**config.mk**
```make
export PLATFORM = asap7
export DESIGN_NAME = led_display_row_sequencer
export DESIGN_NICKNAME = d
export VERILOG_FILES = /design/src/rtl/led_display_row_sequencer_pkg.sv /design/src/rtl/led_display_row_sequencer_fifo.sv /design/src/rtl/led_display_row_sequencer.sv
export SDC_FILE = /design/constraint.sdc
export NUM_CORES = 2
export LEC_CHECK = 0
export ABC_AREA = 1
export BUFFER_PORTS_ARGS = -buffer_cell BUFx2_ASAP7_75t_R
export CORE_ASPECT_RATIO = 0.6
export CORE_MARGIN = 2.5
export CORE_UTILIZATION = 53
export CORNER = TC
export DETAILED_ROUTE_END_ITERATION = 16
export PLACE_DENSITY = 0.83
export SLEW_MARGIN = 20
export SYNTH_ARGS = -nofsm -noshare
export SYNTH_HDL_FRONTEND = slang
export SYNTH_SLANG_ARGS = --single-unit
```
**constraint.sdc**
```tcl
# times in ps, capacitances in fF
create_clock -name clk_in -period 485 [get_ports clk_in]
set_clock_uncertainty 20 [all_clocks]
set_input_delay 145.5 -clock clk_in [delete_from_list [all_inputs] [get_ports clk_in]]
set_output_delay 145.5 -clock clk_in [all_outputs]
set_load 1 [all_outputs]
```
**src/rtl/led_display_row_sequencer_pkg.sv**
```systemverilog
// Shared types for the LED row sequencer: panel geometry, row payload, FSM states.
// SYS_CLK_FREQ is informational only; nothing is timed from it.
package led_display_package;

  localparam int SYS_CLK_FREQ   = 100_000_000;
  localparam int NUM_ROW_PIXELS = 32;
  localparam int NUM_COL_PIXELS = 64;
  localparam int SCAN_ROWS      = NUM_ROW_PIXELS / 2;
  localparam int ADDR_W         = $clog2(SCAN_ROWS);

  // Upper-half (0) and lower-half (1) colour planes for one scan line.
  typedef struct packed {
    logic [NUM_COL_PIXELS-1:0] r0;
    logic [NUM_COL_PIXELS-1:0] g0;
    logic [NUM_COL_PIXELS-1:0] b0;
    logic [NUM_COL_PIXELS-1:0] r1;
    logic [NUM_COL_PIXELS-1:0] g1;
    logic [NUM_COL_PIXELS-1:0] b1;
  } rgb_row_t;

  typedef enum logic [1:0] {
    S_IDLE,
    S_FILL,
    S_RUN,
    S_FLUSH
  } seq_state_t;

endpackage

```
**src/rtl/led_display_row_sequencer_fifo.sv**
```systemverilog
// 2-entry registered FIFO with synchronous clear.
// Latency: push visible at head next cycle. Backpressure: push ignored when full, pop ignored when empty.
module led_display_row_fifo #(
  parameter int WIDTH = 8
) (
  input  logic             clk_in,
  input  logic             n_reset_in,
  input  logic             clr_in,
  input  logic             push_in,
  input  logic [WIDTH-1:0] push_dat_in,
  input  logic             pop_in,
  output logic [WIDTH-1:0] pop_dat_out,
  output logic [1:0]       count_out
);

  logic [WIDTH-1:0] mem0_q, mem0_d;
  logic [WIDTH-1:0] mem1_q, mem1_d;
  logic             wr_ptr_q, wr_ptr_d;
  logic             rd_ptr_q, rd_ptr_d;
  logic [1:0]       count_q, count_d;
  logic             do_push, do_pop;

  always_comb begin
    do_push  = push_in & (count_q != 2'd2);
    do_pop   = pop_in & (count_q != 2'd0);
    mem0_d   = mem0_q;
    mem1_d   = mem1_q;
    wr_ptr_d = wr_ptr_q;
    rd_ptr_d = rd_ptr_q;
    count_d  = count_q;
    if (do_push) begin
      if (wr_ptr_q) mem1_d = push_dat_in;
      else          mem0_d = push_dat_in;
      wr_ptr_d = ~wr_ptr_q;
    end
    if (do_pop) rd_ptr_d = ~rd_ptr_q;
    case ({do_push, do_pop})
      2'b10:   count_d = count_q + 2'd1;
      2'b01:   count_d = count_q - 2'd1;
      default: count_d = count_q;
    endcase
    if (clr_in) begin
      wr_ptr_d = 1'b0;
      rd_ptr_d = 1'b0;
      count_d  = 2'd0;
    end
  end

  always_ff @(posedge clk_in or negedge n_reset_in) begin
    if (!n_reset_in) begin
      mem0_q   <= '0;
      mem1_q   <= '0;
      wr_ptr_q <= 1'b0;
      rd_ptr_q <= 1'b0;
      count_q  <= 2'd0;
    end else begin
      mem0_q   <= mem0_d;
      mem1_q   <= mem1_d;
      wr_ptr_q <= wr_ptr_d;
      rd_ptr_q <= rd_ptr_d;
      count_q  <= count_d;
    end
  end

  assign pop_dat_out = rd_ptr_q ? mem1_q : mem0_q;
  assign count_out   = count_q;

endmodule

```
**src/rtl/led_display_row_sequencer.sv**
```systemverilog
// Tags buffered rows with scan address/frame start and streams them to the PHY; repeats last row on underflow.
// Latency: 2 clk push-to-valid from S_FILL, 1 clk pop-to-output in S_RUN. Backpressure: output held until accepted, FIFO ready drops at 2 entries.
// Optional LED_DISPLAY_SEQ_STATS_EN adds a saturating underflow_count_out.
module led_display_row_sequencer
  import led_display_package::*;
(
  input  logic              clk_in,
  input  logic              n_reset_in,
  input  logic              enable_in,
  input  rgb_row_t          row_in,
  input  logic              row_valid_in,
  output logic              row_ready_out,
  output rgb_row_t          row_out,
  output logic [ADDR_W-1:0] row_addr_out,
  output logic              frame_start_out,
  output logic              row_valid_out,
  input  logic              row_ready_in
`ifdef LED_DISPLAY_SEQ_STATS_EN
  ,
  output logic [15:0]       underflow_count_out
`endif
);

  seq_state_t        state_q, state_d;
  rgb_row_t          row_q, row_d;
  logic [ADDR_W-1:0] addr_q, addr_d, addr_nxt;
  logic              valid_q, valid_d;
  logic              fs_q, fs_d;

  rgb_row_t          fifo_dat;
  logic [1:0]        fifo_count;
  logic              fifo_push, fifo_pop, fifo_clr, fifo_nonempty;
  logic              accept;

  led_display_row_fifo #(
    .WIDTH($bits(rgb_row_t))
  ) u_fifo (
    .clk_in      (clk_in),
    .n_reset_in  (n_reset_in),
    .clr_in      (fifo_clr),
    .push_in     (fifo_push),
    .push_dat_in (row_in),
    .pop_in      (fifo_pop),
    .pop_dat_out (fifo_dat),
    .count_out   (fifo_count)
  );

  // Ready depends only on registered state and enable, never on row_ready_in.
  assign row_ready_out = enable_in & ((state_q == S_FILL) | (state_q == S_RUN)) &
                         (fifo_count != 2'd2);
  assign fifo_push     = row_valid_in & row_ready_out;
  assign fifo_nonempty = (fifo_count != 2'd0);
  assign accept        = valid_q & row_ready_in;
  assign addr_nxt      = (addr_q == ADDR_W'(SCAN_ROWS - 1)) ? '0 : addr_q + 1'b1;

  always_comb begin
    state_d  = state_q;
    row_d    = row_q;
    addr_d   = addr_q;
    valid_d  = valid_q;
    fifo_pop = 1'b0;
    fifo_clr = 1'b0;
    case (state_q)
      S_IDLE: begin
        if (enable_in) state_d = S_FILL;
      end
      S_FILL: begin
        if (!enable_in) begin
          state_d = S_FLUSH;
        end else if (fifo_nonempty) begin
          row_d    = fifo_dat;
          fifo_pop = 1'b1;
          valid_d  = 1'b1;
          state_d  = S_RUN;
        end
      end
      S_RUN: begin
        if (!enable_in) begin
          state_d = S_FLUSH;
          if (accept) valid_d = 1'b0;
        end else if (accept) begin
          addr_d = addr_nxt;
          // Empty FIFO leaves row_d untouched: the last row repeats at the next address.
          if (fifo_nonempty) begin
            row_d    = fifo_dat;
            fifo_pop = 1'b1;
          end
        end
      end
      S_FLUSH: begin
        if (!(valid_q && !row_ready_in)) begin
          fifo_clr = 1'b1;
          valid_d  = 1'b0;
          addr_d   = '0;
          state_d  = S_IDLE;
        end
      end
      default: state_d = S_IDLE;
    endcase
    fs_d = valid_d & (addr_d == '0);
  end

  always_ff @(posedge clk_in or negedge n_reset_in) begin
    if (!n_reset_in) begin
      state_q <= S_IDLE;
      row_q   <= '0;
      addr_q  <= '0;
      valid_q <= 1'b0;
      fs_q    <= 1'b0;
    end else begin
      state_q <= state_d;
      row_q   <= row_d;
      addr_q  <= addr_d;
      valid_q <= valid_d;
      fs_q    <= fs_d;
    end
  end

  assign row_out         = row_q;
  assign row_addr_out    = addr_q;
  assign row_valid_out   = valid_q;
  assign frame_start_out = fs_q;

`ifdef LED_DISPLAY_SEQ_STATS_EN
  logic        repeat_evt;
  logic [15:0] ufl_cnt_q, ufl_cnt_d;

  assign repeat_evt = (state_q == S_RUN) & enable_in & accept & ~fifo_nonempty;

  always_comb begin
    ufl_cnt_d = ufl_cnt_q;
    if (fifo_clr)                                 ufl_cnt_d = 16'd0;
    else if (repeat_evt && ufl_cnt_q != 16'hFFFF) ufl_cnt_d = ufl_cnt_q + 16'd1;
  end

  always_ff @(posedge clk_in or negedge n_reset_in) begin
    if (!n_reset_in) ufl_cnt_q <= 16'd0;
    else             ufl_cnt_q <= ufl_cnt_d;
  end

  assign underflow_count_out = ufl_cnt_q;
`endif

endmodule

```
Word level (Yosys, flattened, before mapping)
Index checks and enable logic that the tools add are counted.
Operators by class
  multipliers: 0
  reductions and logical operators: 13
  magnitude comparators: 0
  divide/modulo/power cells: 0
  bitwise logic cells: 10
  multiplexer cells: 36
  shift-type cells: 0
  equality and inequality tests: 14
  add/subtract/negate cells: 3
Operator list (number)
  384-bit two-way mux: 5
  384-bit one-hot mux with 2 select lines: 1
  4-bit two-way mux: 4
  1-bit two-way mux: 15
  2-bit != test, second input constant: 7
  2-bit two-way mux: 6
  2-bit one-hot mux with 4 select lines: 1
  4-bit one-hot mux with 2 select lines: 1
  4-bit AND reduction: 2
  2-bit nonzero test: 4
  1-bit bitwise AND: 7
  2-bit == test, second input constant: 3
  4-bit by 1-bit adder with 4-bit output, second input constant: 1
  2-bit by 1-bit == test with 1-bit output, second input constant: 2
  4-bit == test, second input constant: 1
  4-bit zero test: 1
  2-bit one-hot mux with 2 select lines: 1
  2-bit AND reduction: 2
  3-bit by 2-bit != test with 1-bit output, second input constant: 1
  1-bit one-hot mux with 3 select lines: 1
  3-bit nonzero test: 1
  2-bit by 1-bit adder with 2-bit output, second input constant: 1
  2-bit zero test: 1
  1-bit inverter: 2
  5 further kinds: 5
Word-level totals
  bits of input ports: 389
  logic and storage cells: 91
  output and inout port bits: 391
  register bits after elaboration: 1164
  RAM bits: 0
  memories: 0
  bits in latches: 0
  bits in read-only memories: 0

Logic depth before layout (Yosys ltp)
  word-level depth: 9
  depth in mapped cells: 11
  gate-level depth less buffers: 8

Modules after synthesis
From an unflattened synthesis, not the netlist that was laid out.
Second synthesis, totals
  cells, all modules: 5109
  area total of the unflattened synthesis: 786.620 um^2
By module, submodules not included
  led_display_row_fifo: times used 1, area each 531.849 um^2, sequential area each 292.650 um^2, cells an instance 3363
  led_display_row_sequencer: times used 1, area each 254.771 um^2, sequential area each 148.599 um^2, cells an instance 1746

Least setup slack after synthesis
Ideal clock, no wire load.
  path kind: input to register
  start: in enable_in
  end: reg u_fifo.mem1_q[183]
  cell stages on the path: 10
  data required time: 445.8 ps
  path buffers: 4
  setup slack: 65.6 ps
  arrival time: 380.3 ps
  library setup time: 19.2 ps
  cell sequence: BUFx2 -> NAND3x1 -> AOI21x1 -> NAND2x2 -> NOR2x2 -> BUFx4f -> BUFx6f -> BUFx5 -> NOR2x1 -> AO21x1
Between the ends
  word-level cells in the longest chain between the ends: 5
Ends and longest elaborated chain
  start, declared: RTL line led_display_row_sequencer.sv:9  | input logic enable_in,
  1-bit bitwise AND (2 in a row): RTL line led_display_row_sequencer.sv:49  | assign row_ready_out = enable_in & ((state_q == S_FILL) | (state_q == S_RUN)) &
  via row_ready_out: RTL line led_display_row_sequencer.sv:12  | output logic row_ready_out,
  1-bit bitwise AND: RTL line led_display_row_sequencer.sv:51  | assign fifo_push = row_valid_in & row_ready_out;
  1-bit bitwise AND: RTL line led_display_row_sequencer_fifo.sv:24  | do_push = push_in & (count_q != 2'd2);
  2-bit AND reduction (no source line)
  end signal, assigned: RTL line led_display_row_sequencer_fifo.sv:58  | mem1_q <= mem1_d;
  end, declared: RTL line led_display_row_sequencer_fifo.sv:17  | logic [WIDTH-1:0] mem1_q, mem1_d;
The timed path passes the listed nets, and every way through them passes these cells.
A chain may end at the register's enable or synchronous reset.

Worst setup path in the final report
  start: reg state_q[1]
  end: out row_ready_out
Between the ends
  word-level cells in the longest chain between the ends: 4
  elaborated cells on any way between the ends: 5
  those cells by class: eq/ne: 2; bitwise: 3
Ends and longest elaborated chain
  start, declared: RTL line led_display_row_sequencer.sv:24  | seq_state_t state_q, state_d;
  start signal, assigned: RTL line led_display_row_sequencer.sv:111  | state_q <= state_d;
  2-bit by 1-bit == test with 1-bit output or 2-bit == test (tied branches): RTL line led_display_row_sequencer.sv:49
  1-bit OR (*): RTL line led_display_row_sequencer.sv:49
  1-bit bitwise AND (*) (2 in a row): RTL line led_display_row_sequencer.sv:49
  end, declared: RTL line led_display_row_sequencer.sv:12
Every way passes the cells marked *; elsewhere a longest branch is shown, timed or not.

==> summary.md <==
| Metric | Value |
|---|---|
| Hold Path Class | input pin to asynchronous set/reset pin |
| Crit Path Category | flop to primary output |
| Max-slew violations | 0 |
| Reg clk slew, reported paths | 18 ps |
| Drt drc | 0 |
| Post-CTS resize count | 0 |
| Worst R2R Setup Slack | 64 ps |
| GRT Total Usage | 12.1% |
| Skew-Pair Late Insertion Delay | 93 ps |
| Worst-Margin Slew | 224 ps |
| Fin crit period | 457 ps |
| IO Count | 780 |
| CTS Hold Bufs | 0 |
| Die Wd | 54.5 um |
| Data arrival, critical path | 291 ps |
| IO Port Bufs | about 780 |
| Max cap viols | 0 |
| Multi-input gate area in the final layout | 288 um2 |
| Combinational family with the most area after synthesis | compound AO/OA/AOI/OAI gates |
| Setup violators final | 0 |
| Power per cell area | 16,100 mW/mm2 |
| Worst-path maximum fanout | 7 |
| Peak Freq | approximately 2.2 GHz |
| Non-filler cells, final | between 7,000 and 8,000 |
| Xor and xnor fraction of the mapped netlist area | 0.0206% |
| WL/cell | 2.76 um |
| DR vias/cell | 7.46 |
| Global-route wire length before repair | 29,200 um |
| Place WS | 8.37 ps |
| CTS Root Buffer Type | BUFx16f |
| Vias | ~54,000 |
| Vias in the first global route | approximately 48,000 |
| Crit. End Element | primary output |
| Crit path launch type | flop |
| Slew margin rel. | 30.0% |
| Gpl congestion | 0.583 |
| Most used flip-flop cell after synthesis | DFFASRHQNx1 |
| CP Data Required Time | ~320 ps |
| Top cell type's share of synthesized area | 56.7% |
| Count of cell types in the netlist | 27 |
| Synthesized-area fraction occupied by and/or/nand/nor cells | 13.6% |
| Adder-Cell Fraction of Synth Area | 0% |
| Antenna Cells | 0 |
| Top cells by area, synth | DFFASRHQNx1, AO21x1, NOR2x1 |
| Yosys warns | 1 |
| Final period util | 94.2% |
| Register area | 441 um2 |
| Core Rows | 109 |
| Total grt overflow | 0 |
| Endpoints failing hold | 0 |
| Cts bufs inserted | 55 |
| Routed wire length | just under 20,000 um |
| Total Nets Final | 7,259 |
| Status | finished clean |
| RSZ-0062 raised after global routing | false |
| Setup tns final | 0 ps |
| Pwr Total | around 15 mW |
| H-tree Lvls | 2 |
| Mean area per synthesized cell | 0.153 um2 |
| Core Region | 0.00145 mm2 |
| Antenna Nets Post-Route | 0 |
| Netlist Area Pre-Place | 779 um2 |
| CTS tree | done |
| Mapped Cells | between 5,000 and 6,000 |
| Complex-gate fraction of the synthesized area | 23.3% |
| Register bit count reported by yosys | 1,164 |
| Top cells by count, synth | AO21x1, DFFASRHQNx1, NOR2x1 |
| Setup ws final | 28.2 ps |
| Initial Util | 53.6% |
| Placed Instances | 7,082 |
| Clock Sinks | ~1,200 |
| Area leader, netlist | DFFASRHQNx1 |
| Drt first pass iters | 4 |
| DP Wirelength | around 14,000 um |
| WHS | 35.6 ps |
| Register area share after synthesis | 56.7% |
| Top-count cell post-synth | AO21x1 |
| Die Y | 34.7 um |
| Ratio of cells with drive above 1 in the final layout | 20.7% |
| Peak VDD IR | 5.88 mV |
| Iteration-0 DRC Markers | about 1,500 |
| Largest net degree at the start of global routing | 120 |
| Fillers | ~6,700 |
| CTS Buffer Depth | 3 |
| Async SR Flop Fraction | 100% |
| Layout area overhead | 17.4% |
| P_leak | approximately 560 nW |
| Die area | about 0.0019 mm2 |
-- metal layers --
| metal | track usage [%] | vias up | routed length (um) |
|---|---|---|---|
| M2 | 26.0 | 29300 | 5800 |
| M1 | - | 18900 | - |
| M7 | 0 | - | 0 |
| M3 | 24.0 | 4617 | 9340 |
| M6 | 0.231 | 2 | 46 |
| M5 | 4.09 | 22 | 1280 |
| M4 | 5.68 | 779 | 3330 |
-- worst paths after layout --
check | endpoint | startpoint | depth (start not counted)
min in group clk_in | row_out[120] | u_fifo.mem1_q[120] | 2
min | row_out[221] | n_reset_in | 1
max | row_ready_out | state_q[1] | 4
min reg2reg | row_out[120] | u_fifo.mem1_q[120] | 2
max reg2reg | u_fifo.mem1_q[76] | state_q[1] | 9
max in group asynchronous | u_fifo.mem0_q[238] | n_reset_in | 2
-- cells by family after synthesis --
| logic type | Yosys count |
|---|---|
| DFF | 1164 |
| and+or+nand+nor | 1204 |
| other | 1 |
| AOI/OAI and AO/OA | 1941 |
| xor gates and xnor gates | 1 |
| buffers and inverters | 789 |
-- report_power, final --
group	switching [mW]	internal, mW	total [mW]
logic	3.15	3.29	6.44
clock network	0.992	1.33	2.32
registers	0.992	4.94	5.94
total	5.13	9.56	14.7
-- cell type report --
cell class	instances	area share [%]
Tie cell	1164	5.57
Tap cell	273	0.871
Sequential cell	1164	48.3
Clock buffer	81	3.12
Clock inverter	21	0.285
Multi-Input combinational cell	3146	31.5
Timing Repair Buffer	935	8.50
Inverter	404	1.95
-- cells in the final DEF, fill, tap and decap left out, types with 57 or more instances in the layout --
cell         count
BUFx24          57
BUFx2          782
OAI21x1        394
BUFx3           68
AND2x2         388
NOR2x1         784
BUFx6f          72
DFFASRHQNx1   1164
INVx1          401
TIEHIx1       1164
AO21x1        1539
-- repair_timing --
item / in CTS / in global routing
setup buffers: 0 / 2
setup endpoints to repair: 0 / 1
endpoints found under the hold margin: 0 / 0
-- through the flow --
step | cell area, um2 | utilization, %
floorplan | 830 | -
global placement | 882 | 60.7
detailed placement | 882 | 60.7
CTS | 913 | 62.8
global route | 914 | 62.9
finish | 914 | 62.9
-- state kept, by name, summed over array words and instances (netlist names) --
name              count
frame_start_out       1
row_addr_out          4
row_out             384
row_valid_out         1
state_q               2
u_fifo.count_out      2
u_fifo.mem0_q       384
u_fifo.mem1_q       384
u_fifo.rd_ptr_q       1
u_fifo.wr_ptr_q       1
-- worst max-delay path, cell delays in order, from the launching register on --
cell and delay (ps):
DFFASRHQNx1 90, INVx4 30, NAND3x2 15, AOI21x1 28, BUFx2 32
No activity file was read; power rests on OpenSTA's default activity.
